**config.mk**
```make
export PLATFORM = asap7
export DESIGN_NAME = blink_monitor
export DESIGN_NICKNAME = d
export VERILOG_FILES = /design/src/rtl/blink_monitor.sv
export SDC_FILE = /design/constraint.sdc
export NUM_CORES = 1
export LEC_CHECK = 0
export BUFFER_PORTS_ARGS = -buffer_cell BUFx2_ASAP7_75t_R
export CAP_MARGIN = 20
export CORE_ASPECT_RATIO = 1.4
export CORE_UTILIZATION = 39
export CORNER = WC
export CTS_CLUSTER_SIZE = 10
export DETAILED_ROUTE_END_ITERATION = 10
export PLACE_DENSITY = 0.64
export SKIP_CTS_REPAIR_TIMING = 1
export SKIP_LAST_GASP = 1
export SYNTH_ARGS = -nofsm -noshare
export SYNTH_HDL_FRONTEND = slang
export SYNTH_SLANG_ARGS = --single-unit
```
**constraint.sdc**
```tcl
# times in ps, capacitances in fF
create_clock -name CLK -period 670 [get_ports CLK]
set_clock_uncertainty 15 [all_clocks]
set_input_delay 67 -clock CLK [delete_from_list [all_inputs] [get_ports CLK]]
set_output_delay 67 -clock CLK [all_outputs]
set_load 1 [all_outputs]
```
**src/rtl/blink_monitor.sv**
```systemverilog
// Receive-side blink monitor: synchronizes and debounces an asynchronous line,
// measures the half-period between debounced edges and flags a stuck line.
module blink_monitor #(
  parameter int SYNC_STAGES     = 2,
  parameter int DEBOUNCE_CYCLES = 16,
  parameter int CNT_WIDTH       = 32,
  parameter int TIMEOUT         = 100000000
) (
  input  logic                 CLK,
  input  logic                 RST_N,
  input  logic                 BLINK_IN,
  input  logic                 CLEAR,
  output logic                 LEVEL,
  output logic                 EDGE_RISE,
  output logic                 EDGE_FALL,
  output logic [CNT_WIDTH-1:0] HALF_PERIOD,
  output logic                 PERIOD_VALID,
  output logic                 STUCK
);

  localparam int DW = (DEBOUNCE_CYCLES > 1) ? $clog2(DEBOUNCE_CYCLES) : 1;
  localparam logic [DW-1:0]        DMAX = DW'(DEBOUNCE_CYCLES - 1);
  localparam logic [CNT_WIDTH-1:0] TMO  = CNT_WIDTH'(TIMEOUT);

  typedef enum logic [1:0] {
    IDLE,
    MEASURE,
    STUCK_ST
  } state_t;

  logic [SYNC_STAGES-1:0] sync_q;
  logic                   sync;
  logic [DW-1:0]          dcnt;
  logic                   level_q, rise_q, fall_q;
  logic                   edge_now;

  state_t                 state, state_d;
  logic [CNT_WIDTH-1:0]   icnt, icnt_d;
  logic [CNT_WIDTH-1:0]   hp_q, hp_d;
  logic                   pv_q, pv_d;
  logic                   stuck_q;

  always_ff @(posedge CLK or negedge RST_N) begin
    if (!RST_N) sync_q <= '0;
    else        sync_q <= {sync_q[SYNC_STAGES-2:0], BLINK_IN};
  end

  assign sync = sync_q[SYNC_STAGES-1];

  // edge_now marks the clock at which LEVEL toggles; FSM and edge pulses share it
  assign edge_now = (sync != level_q) && (dcnt == DMAX);

  always_ff @(posedge CLK or negedge RST_N) begin
    if (!RST_N) begin
      dcnt    <= '0;
      level_q <= 1'b0;
      rise_q  <= 1'b0;
      fall_q  <= 1'b0;
    end else begin
      rise_q <= edge_now & ~level_q;
      fall_q <= edge_now & level_q;
      if (edge_now) begin
        level_q <= ~level_q;
        dcnt    <= '0;
      end else if (sync != level_q) begin
        dcnt <= dcnt + 1'b1;
      end else begin
        dcnt <= '0;
      end
    end
  end

  always_ff @(posedge CLK or negedge RST_N) begin
    if (!RST_N) state <= IDLE;
    else        state <= state_d;
  end

  always_comb begin
    state_d = state;
    icnt_d  = edge_now ? CNT_WIDTH'(1) : ((&icnt) ? icnt : icnt + 1'b1);
    hp_d    = hp_q;
    pv_d    = 1'b0;
    case (state)
      IDLE: begin
        if (edge_now)         state_d = MEASURE;
        else if (icnt == TMO) state_d = STUCK_ST;
      end
      MEASURE: begin
        if (edge_now) begin
          hp_d = icnt;
          pv_d = 1'b1;
        end else if (icnt == TMO) begin
          state_d = STUCK_ST;
        end
      end
      STUCK_ST: begin
        if (edge_now) state_d = MEASURE;
      end
      default: state_d = IDLE;
    endcase
    if (CLEAR) begin
      state_d = IDLE;
      icnt_d  = '0;
      hp_d    = '0;
      pv_d    = 1'b0;
    end
  end

  always_ff @(posedge CLK or negedge RST_N) begin
    if (!RST_N) begin
      icnt    <= '0;
      hp_q    <= '0;
      pv_q    <= 1'b0;
      stuck_q <= 1'b0;
    end else begin
      icnt    <= icnt_d;
      hp_q    <= hp_d;
      pv_q    <= pv_d;
      stuck_q <= (state_d == STUCK_ST);
    end
  end

  assign LEVEL        = level_q;
  assign EDGE_RISE    = rise_q;
  assign EDGE_FALL    = fall_q;
  assign HALF_PERIOD  = hp_q;
  assign PERIOD_VALID = pv_q;
  assign STUCK        = stuck_q;

endmodule
```
Word-level counts from Yosys, hierarchy flattened
Cells that the tools add are included.
{"block": "totals", "register_bits": 77, "in_bits": 4, "output_inout_bits": 37, "word_cells": 45}
{"block": "classes", "n_addsub": 2, "eq_ne": 7, "muxes": 17, "bitwise": 3, "n_reduce_logical": 6}
{"op": "$mux 32", "count": 6}
{"op": "$add 32x1->32 const B", "count": 1}
{"op": "$eq 32x27->1 const B", "count": 1}
{"op": "$reduce_and 32->1", "count": 1}
{"op": "$mux 2", "count": 5}
{"op": "$mux 4", "count": 2}
{"op": "$pmux 2 s3", "count": 1}
{"op": "$add 4x1->4 const B", "count": 1}
{"op": "$eq 2x2->1 const B", "count": 2}
{"op": "$eq 4x4->1 const B", "count": 1}
{"op": "$reduce_bool 2->1", "count": 2}
{"op": "$mux 1", "count": 3}
{"op": "$ne 3x3->1 const B", "count": 1}
{"op": "$and 1x1->1", "count": 2}
{"op": "$eq 2x1->1 const B", "count": 1}
{"op": "$logic_not 2->1", "count": 1}
{"op": "$reduce_and 2->1", "count": 1}
{"op": "$logic_and 1x1->1", "count": 1}
{"op": "$ne 1x1->1", "count": 1}
{"op": "$not 1->1", "count": 1}

Longest topological paths before layout
Gate-level depths: netlist of run 1.
{"block": "logic_depth", "ltp_word": 6, "mapped_depth": 8, "ltp_nobuf": 5}

Least setup slack after synthesis of run 1
No wires, ideal clock.
{"block": "synth_timing", "path_kind": "reg2reg", "start": "register icnt[0]", "end": "register icnt[22]", "setup_time_ps": 40.0, "arrival_time_ps": 463.6, "required_ps": 615.0, "slack_ps": 151.5, "stages_incl_launch_ff": 8, "n_path_buf": 2, "period_less_slack_ps": 518.5, "path_cell_list": "DFFASRHQNx1 OR4x1 BUFx6f OR4x2 BUFx6f OR4x1 OR3x1 AOI21x1"}
{"block": "synth_between", "elab_chain_len": 4, "elab_cells_between_ends": 6, "classes_between": "1 x add/sub; 1 x eq/ne; 3 x mux; 1 x reduce/logical"}
{"item": "start, declared", "line_no": "38", "rtl": "logic [CNT_WIDTH-1:0] icnt, icnt_d;"}
{"item": "start signal, assigned", "line_no": "116", "rtl": "icnt <= icnt_d;"}
{"item": "$add 32x1->32", "line_no": "80", "rtl": "icnt_d = edge_now ? CNT_WIDTH'(1) : ((&icnt) ? icnt : icnt + 1'b1);"}
{"item": "$mux 32 (2 in series)", "line_no": "80"}
{"item": "$mux 32", "line_no": "101", "rtl": "if (CLEAR) begin"}
Parallel ways exist; a longest one is shown, timed or not. The select of a mux whose other input is x is not followed.
A chain may end at the register's enable or synchronous reset.

Worst setup path in the final report of run 1
{"block": "layout_timing", "start": "register icnt[2]", "end": "register icnt[5]"}
Same word-level chain as after synthesis.

==> results of run 1 <==
-- layout make-up --
| cell class | count | area, µm² | share of cell area |
|---|---|---|---|
| clock buffer | 16 | 1.87 | 0.0278 |
| inverter | 51 | 2.23 | 0.0332 |
| multi-input combinational | 212 | 23.7 | 0.353 |
| sequential | 76 | 28.8 | 0.429 |
| tap | 104 | 3.03 | 0.0452 |
| tie | 76 | 3.32 | 0.0495 |
| timing repair buffer | 55 | 4.14 | 0.0617 |
-- power by group through the flow --
stage               Sequential [W]  Clock [W]  Combinational [W]
floorplan                0.0000621          0         0.00000824
global placement         0.0000622          0          0.0000112
detailed placement       0.0000622          0          0.0000114
CTS                      0.0000604  0.0000744          0.0000114
global route             0.0000605  0.0000774          0.0000124
finish                   0.0000605  0.0000730          0.0000116
-- per-layer routing --
metal	routed length (µm)	up-vias	global-route usage
M2	400	2184	0.147
M7	0	-	0
M1	-	1417	-
M5	29	0	0.0211
M3	599	163	0.149
M4	75	30	0.0190
M6	0	0	0
-- critical path, delay by kind of cell, from the launching register on --
family	cells	cell delay (ps)
AOI/OAI and AO/OA	1	34
DFF	1	129
and+or+nand+nor	4	388
-- cells by family (layout without fill, tap and decap cells) --
family	after synthesis	in the layout
flops	76	76
compound gates	90	90
simple gates	108	108
xor+xnor	14	14
other cells	1	76
buf+inv	78	122
-- worst min-delay path by stage --
stage	from	end	slack, ps	depth (start not counted)
floorplan	RST_N	EDGE_FALL$_DFF_PN0_	24	0
global placement	sync_q[0]$_DFF_PN0_	sync_q[1]$_DFF_PN0_	54	1
detailed placement	sync_q[0]$_DFF_PN0_	sync_q[1]$_DFF_PN0_	54	1
CTS	BLINK_IN	sync_q[0]$_DFF_PN0_	-44	1
global route	RST_N	HALF_PERIOD[27]$_DFFE_PN0P_	3	2
finish	RST_N	HALF_PERIOD[27]$_DFFE_PN0P_	1	2
-- cells in the mapped netlist, types with 6 or more instances --
master,instances
OR2x2,12
INVx1,51
AND3x1,15
OR4x1,16
AND4x1,6
DFFASRHQNx1,76
OAI21x1,19
NOR2x1,6
OAI22x1,36
AO21x1,17
BUFx3,8
AOI21x1,8
BUFx2,16
XOR2x2,11
OR3x1,25
NAND2x1,6
OA21x2,8
AND2x2,6
-- flip-flops by register name, summed over array words and instances (netlist names) --
register and cells:
icnt 32, EDGE_FALL 1, LEVEL 1, HALF_PERIOD 32, sync_q 2, state 2, EDGE_RISE 1, PERIOD_VALID 1
dcnt 4
-- through the flow --
step | hold slack, ps | area [µm²]
after floorplan | 23.8 | 60.4
after global placement | 53.7 | 65.0
after detailed placement | 54.5 | 65.0
after CTS | -43.8 | 66.9
after global routing | 3.10 | 67.1
final | 1.25 | 67.1
==> impl_table.tex, run 1 <==
\begin{tabular}{lr}
\hline
Metric & Value \\
\hline
\multicolumn{2}{l}{\textbf{Status}} \\
Result of the run & complete, no violations \\
\multicolumn{2}{l}{\textbf{Layout}} \\
Layout Nets & 485 \\
Final Non-Filler Cells & 590 \\
Filler cell count & 772 \\
Highest-count cells in the layout ignoring fill and taps & 76 x DFFASRHQNx1, 76 x TIEHIx1, 55 x BUFx2, 51 x INVx1, 36 x OAI22x1 \\
Share of final-layout standard cells stronger than drive strength 1 & 0.249 \\
Final standard cell utilization of the core & 0.471 \\
Antenna cell count & 0 \\
Layout Area Growth over Synthesis & 17.5\% \\
\multicolumn{2}{l}{\textbf{Critical path}} \\
Max Fanout on Critical Path & 9 \\
Critical path startpoint category & flip-flop \\
Critical Path Sink & icnt[5]\$\_DFFE\_PN0P\_ \\
Critical path capture point type & flip-flop \\
Max stage delay on crit path & 129 ps \\
Slack of the worst reg-to-reg path & 94 ps \\
Worst endpoint data arrival time & 646 ps \\
Worst Setup SP & icnt[2]\$\_DFFE\_PN0P\_ \\
CP max stage cell & DFFASRHQNx1 \\
Count of cells along the worst register-to-register path & 5 \\
Reg-to-reg startpoint & icnt[2]\$\_DFFE\_PN0P\_ \\
Series of cell instances along the critical path & OR4x1, OR3x1, OR4x1, NAND2x2, OAI22x1 \\
Critical Path RT & 739 ps \\
Critical Path Most Common Cell & OR4x1 \\
Endpoint of the lowest-slack register-to-register path & icnt[5]\$\_DFFE\_PN0P\_ \\
Type of the worst setup path & reg -> reg \\
\multicolumn{2}{l}{\textbf{Logic synthesis}} \\
Sequential element share of the synthesized area & 0.505 \\
Leading cell types by total area after synthesis & DFFASRHQNx1 50\%, OAI22x1 9.2\%, INVx1 3.9\% \\
Largest family of logic cells by synthesized area & compound AO/OA/AOI/OAI gates \\
Simple-gate share of the synthesized area & 0.182 \\
Xor/xnor cell area share of the yosys netlist & 0.0393 \\
Main flop type after synthesis & DFFASRHQNx1 \\
Yosys warns & 1 \\
Compound-cell area share of the yosys netlist & 0.194 \\
Netlist area before placement & 57.1 µm² \\
Synthesized flop and latch total & 76 \\
Cell type contributing the most total cell area after synthesis & DFFASRHQNx1 \\
Gate count of the mapped netlist & 367 \\
Syn Area/Cell & 0.156 µm² \\
Adder-cell share of the synthesized area & 0 \\
Share of the synthesized area in the top cell type & 0.505 \\
Number of library cell types mapped by synthesis & 29 \\
Asr flop ratio synth & 1.00 \\
\multicolumn{2}{l}{\textbf{Placement}} \\
Port Buffer Count & 40 \\
Dpl cells & 571 \\
Global placement routability congestion & 0.551 \\
Detailed Place HPWL & 809 µm \\
Post-place setup slack & 101 ps \\
\multicolumn{2}{l}{\textbf{Die}} \\
Number of standard-cell rows in the floorplan & 52 \\
Core Area & 143 µm² \\
Die height & 16.3 µm \\
Total Die Area & 199 µm² \\
Initial cell density of the core & 0.400 \\
Number of top-level pins & 41 \\
Die X & 12.2 µm \\
\multicolumn{2}{l}{\textbf{Global routing}} \\
First-pass GRT wire length & 1770 µm \\
Overall overflow remaining after global route & 0 \\
Maximum number of pins on one net before global-route repair & 42 \\
Number of global-route vias before repair & 3,567 \\
All-Layer GR Usage & 0.0694 \\
\multicolumn{2}{l}{\textbf{Clock network}} \\
Maximum level of the CTS H-tree & 3 \\
Clock Sink Count & 76 \\
Num CTS Buffers & 9 \\
Clock tree root driver cell & BUFx4 \\
CTS tree & done \\
Clock transition at the registers of the reported paths & 34 ps \\
Maximum buffer depth of the clock tree & 2 \\
Worst-skew pair later-pin latency & 92 ps \\
\multicolumn{2}{l}{\textbf{Power}} \\
Largest vdd supply drop & 0.000890 V \\
Clock network power share & 0.503 \\
Reported net switching power & 0.0000433 W \\
Combinational power share & 0.080 \\
Leakage power of the design & 671 nW \\
Overall Power & 0.000145 W \\
Internal Power & 0.000101 W \\
Power density of the placed cells & 2160 nW/µm² \\
Switch share & 0.298 \\
Sequential group share of total power & 0.417 \\
\multicolumn{2}{l}{\textbf{Routing}} \\
DRC errors left & 0 \\
Number of nets with antenna violations after routing & 0 \\
Average wire length per cell after detail routing & 1.87 µm \\
Avg Vias per Cell & 6.43 \\
1st-pass router iterations & 3 \\
Vias after detailed routing & 3,794 \\
Count of routing violations after the opening detailed-route iteration & 81 \\
Wirelength, routed & 1100 µm \\
\multicolumn{2}{l}{\textbf{STA}} \\
Portion of the clock cycle consumed by the worst path in the final layout & 0.860 \\
Setup repair after global routing missed its margin & no \\
Achievable Freq & 1730 MHz \\
Setup TNS Final & 0 ps \\
Setup violations, final & 0 \\
Min Clock Period, post-route & 576 ps \\
Worst Tran Pin Value & 204 ps \\
Worst slew slack as a fraction of its limit & 0.364 \\
Post-route worst setup slack & 93.5 ps \\
Final max-slew violation count & 0 \\
Final Hold Vio Count & 0 \\
\multicolumn{2}{l}{\textbf{Flow run}} \\
Number of max-capacitance violations reported & 0 \\
\multicolumn{2}{l}{\textbf{Worst hold path}} \\
Class of the tightest hold or removal check & in -> async \\
\hline
\end{tabular}
(Power assumes the default switching activity.)
==> inputs of run 2 (changes only) <==
--- a/config.mk
+++ b/config.mk
@@ -7,14 +7,17 @@
 export LEC_CHECK = 0
 export BUFFER_PORTS_ARGS = -buffer_cell BUFx2_ASAP7_75t_R
 export CAP_MARGIN = 20
+export CELL_PAD_IN_SITES_DETAIL_PLACEMENT = 0
+export CELL_PAD_IN_SITES_GLOBAL_PLACEMENT = 1
 export CORE_ASPECT_RATIO = 1.4
 export CORE_UTILIZATION = 39
 export CORNER = WC
 export CTS_CLUSTER_SIZE = 10
 export DETAILED_ROUTE_END_ITERATION = 10
-export PLACE_DENSITY = 0.64
+export PLACE_DENSITY = 0.74
 export SKIP_CTS_REPAIR_TIMING = 1
 export SKIP_LAST_GASP = 1
+export SLEW_MARGIN = 20
 export SYNTH_ARGS = -nofsm -noshare
 export SYNTH_HDL_FRONTEND = slang
 export SYNTH_SLANG_ARGS = --single-unit
==> impl_table.tex, run 2 (same netlist as run 1, synthesis figures left out) <==
\begin{tabular}{lr}
\hline
Metric & Value \\
\hline
\multicolumn{2}{l}{\textbf{Critical path}} \\
Critical path capture point type & flip-flop \\
Type of the worst setup path & reg -> reg \\
Max Fanout on Critical Path & 9 \\
Slack of the worst reg-to-reg path & 95 ps \\
Count of cells along the worst register-to-register path & 5 \\
Critical path startpoint category & flip-flop \\
Critical Path RT & 737 ps \\
Worst endpoint data arrival time & 642 ps \\
\multicolumn{2}{l}{\textbf{Clock network}} \\
Clock Sink Count & 76 \\
Num CTS Buffers & 9 \\
Maximum buffer depth of the clock tree & 2 \\
Clock transition at the registers of the reported paths & 35 ps \\
Maximum level of the CTS H-tree & 3 \\
Worst-skew pair later-pin latency & 92 ps \\
Clock tree root driver cell & BUFx4 \\
CTS tree & done \\
\multicolumn{2}{l}{\textbf{Status}} \\
Result of the run & complete, no violations \\
\multicolumn{2}{l}{\textbf{Die}} \\
Die X & 12.2 µm \\
Die height & 16.3 µm \\
Core Area & 143 µm² \\
Initial cell density of the core & 0.400 \\
Total Die Area & 199 µm² \\
Number of top-level pins & 41 \\
Number of standard-cell rows in the floorplan & 52 \\
\multicolumn{2}{l}{\textbf{Placement}} \\
Global placement routability congestion & 0.596 \\
Detailed Place HPWL & 868 µm \\
Port Buffer Count & 40 \\
Dpl cells & 583 \\
\multicolumn{2}{l}{\textbf{Global routing}} \\
Maximum number of pins on one net before global-route repair & 53 \\
Number of global-route vias before repair & 3,652 \\
All-Layer GR Usage & 0.0731 \\
First-pass GRT wire length & 1850 µm \\
Overall overflow remaining after global route & 0 \\
\multicolumn{2}{l}{\textbf{Power}} \\
Leakage power of the design & 695 nW \\
Switch share & 0.312 \\
Combinational power share & 0.092 \\
Clock network power share & 0.472 \\
Internal Power & 0.0000945 W \\
Largest vdd supply drop & 0.000712 V \\
Sequential group share of total power & 0.436 \\
Overall Power & 0.000138 W \\
Reported net switching power & 0.0000431 W \\
Power density of the placed cells & 2020 nW/µm² \\
\multicolumn{2}{l}{\textbf{STA}} \\
Min Clock Period, post-route & 575 ps \\
Hold\_ws & 7.05 ps \\
Portion of the clock cycle consumed by the worst path in the final layout & 0.858 \\
Final Hold Vio Count & 0 \\
Final max-slew violation count & 0 \\
Worst slew slack as a fraction of its limit & 0.405 \\
Setup TNS Final & 0 ps \\
Setup violations, final & 0 \\
Setup repair after global routing missed its margin & no \\
Worst Tran Pin Value & 190 ps \\
Achievable Freq & 1740 MHz \\
\multicolumn{2}{l}{\textbf{Routing}} \\
Vias after detailed routing & 3,873 \\
Wirelength, routed & 1180 µm \\
Count of routing violations after the opening detailed-route iteration & 69 \\
Average wire length per cell after detail routing & 1.95 µm \\
DRC errors left & 0 \\
DRT M2 WL & 438 µm \\
1st-pass router iterations & 3 \\
M4 wirelength from detailed routing & 63 µm \\
Avg Vias per Cell & 6.40 \\
Number of nets with antenna violations after routing & 0 \\
Routed wire length on M3 & 643 µm \\
\multicolumn{2}{l}{\textbf{Layout}} \\
Filler cell count & 759 \\
Final Non-Filler Cells & 605 \\
Share of final-layout standard cells stronger than drive strength 1 & 0.271 \\
Antenna cell count & 0 \\
Layout Area Growth over Synthesis & 19.7\% \\
Layout Nets & 501 \\
Highest-count cells in the layout ignoring fill and taps & 76 x DFFASRHQNx1, 76 x TIEHIx1, 69 x BUFx2, 51 x INVx1, 36 x OAI22x1 \\
\multicolumn{2}{l}{\textbf{Flow run}} \\
Number of max-capacitance violations reported & 0 \\
\multicolumn{2}{l}{\textbf{Worst hold path}} \\
Class of the tightest hold or removal check & in -> reg \\
Cell depth of the worst min-delay path & 4 \\
\hline
\end{tabular}
[run 2: changes by cell type in the layout (fill, tap and decap cells not counted)]
cell     previous run  this run
BUFx12              0         1
BUFx12f             0         1
BUFx2              55        69
BUFx3               1         2
BUFx5               1         0
BUFx8               3         1
INVx3               0         1
[run 2: metrics by stage]
| stage | cell area [µm²] | worst slack [ps] | util |
|---|---|---|---|
| after global placement | 65.9 | 112 | 0.462 |
| after global routing | 68.3 | 81.8 | 0.479 |
| after CTS | 67.4 | 101 | 0.473 |
| final | 68.3 | 94.8 | 0.479 |
| after detailed placement | 65.9 | 103 | 0.462 |
| after floorplan | 60.4 | 151 | - |
[run 2: power by group through the flow]
stage	combinational (W)	sequential [W]	clock, W
after floorplan	0.00000824	0.0000621	0
after global placement	0.0000115	0.0000620	0
after detailed placement	0.0000116	0.0000621	0
after CTS	0.0000116	0.0000603	0.0000665
after global routing	0.0000135	0.0000603	0.0000695
final	0.0000127	0.0000603	0.0000653
[run 2: routing by layer]
layer  part of all wire  GRT usage  up-vias
M1                    -          -     1448
M2                 0.37      0.149     2239
M3                 0.54      0.161      155
M4                0.053     0.0212       31
M5                0.030     0.0230        0
M6                    0          0        0
M7                    0          0        -
[run 2: path summary, 6_finish.rpt]
kind	startpoint	to
worst max register to register	icnt[2]$_DFFE_PN0P_	icnt[6]$_DFFE_PN0P_
worst min-delay path	CLEAR	state[0]$_DFF_PN0_
max in group asynchronous	RST_N	PERIOD_VALID$_DFF_PN0_
min in group asynchronous	RST_N	dcnt[0]$_DFF_PN0_
worst min register to register	sync_q[0]$_DFF_PN0_	sync_q[1]$_DFF_PN0_
worst max-delay path	icnt[2]$_DFFE_PN0P_	icnt[6]$_DFFE_PN0P_
[run 2: area by class of cell]
cell class | instances | area [µm²] | area share
inverter | 51 | 2.23 | 0.0327
multi-input combinational | 212 | 23.7 | 0.347
clock buffer | 14 | 1.52 | 0.0222
tie | 76 | 3.32 | 0.0487
timing repair buffer | 71 | 5.63 | 0.0824
tap | 104 | 3.03 | 0.0444
clock inverter | 1 | 0.0729 | 0.00107
sequential | 76 | 28.8 | 0.422
[run 2: worst max-delay path: stages, from the launching register on]
cell         delay [ps]
DFFASRHQNx1         130
OR4x1               113
OR3x1                96
OR4x1               111
NAND2x2              65
OAI22x1              33
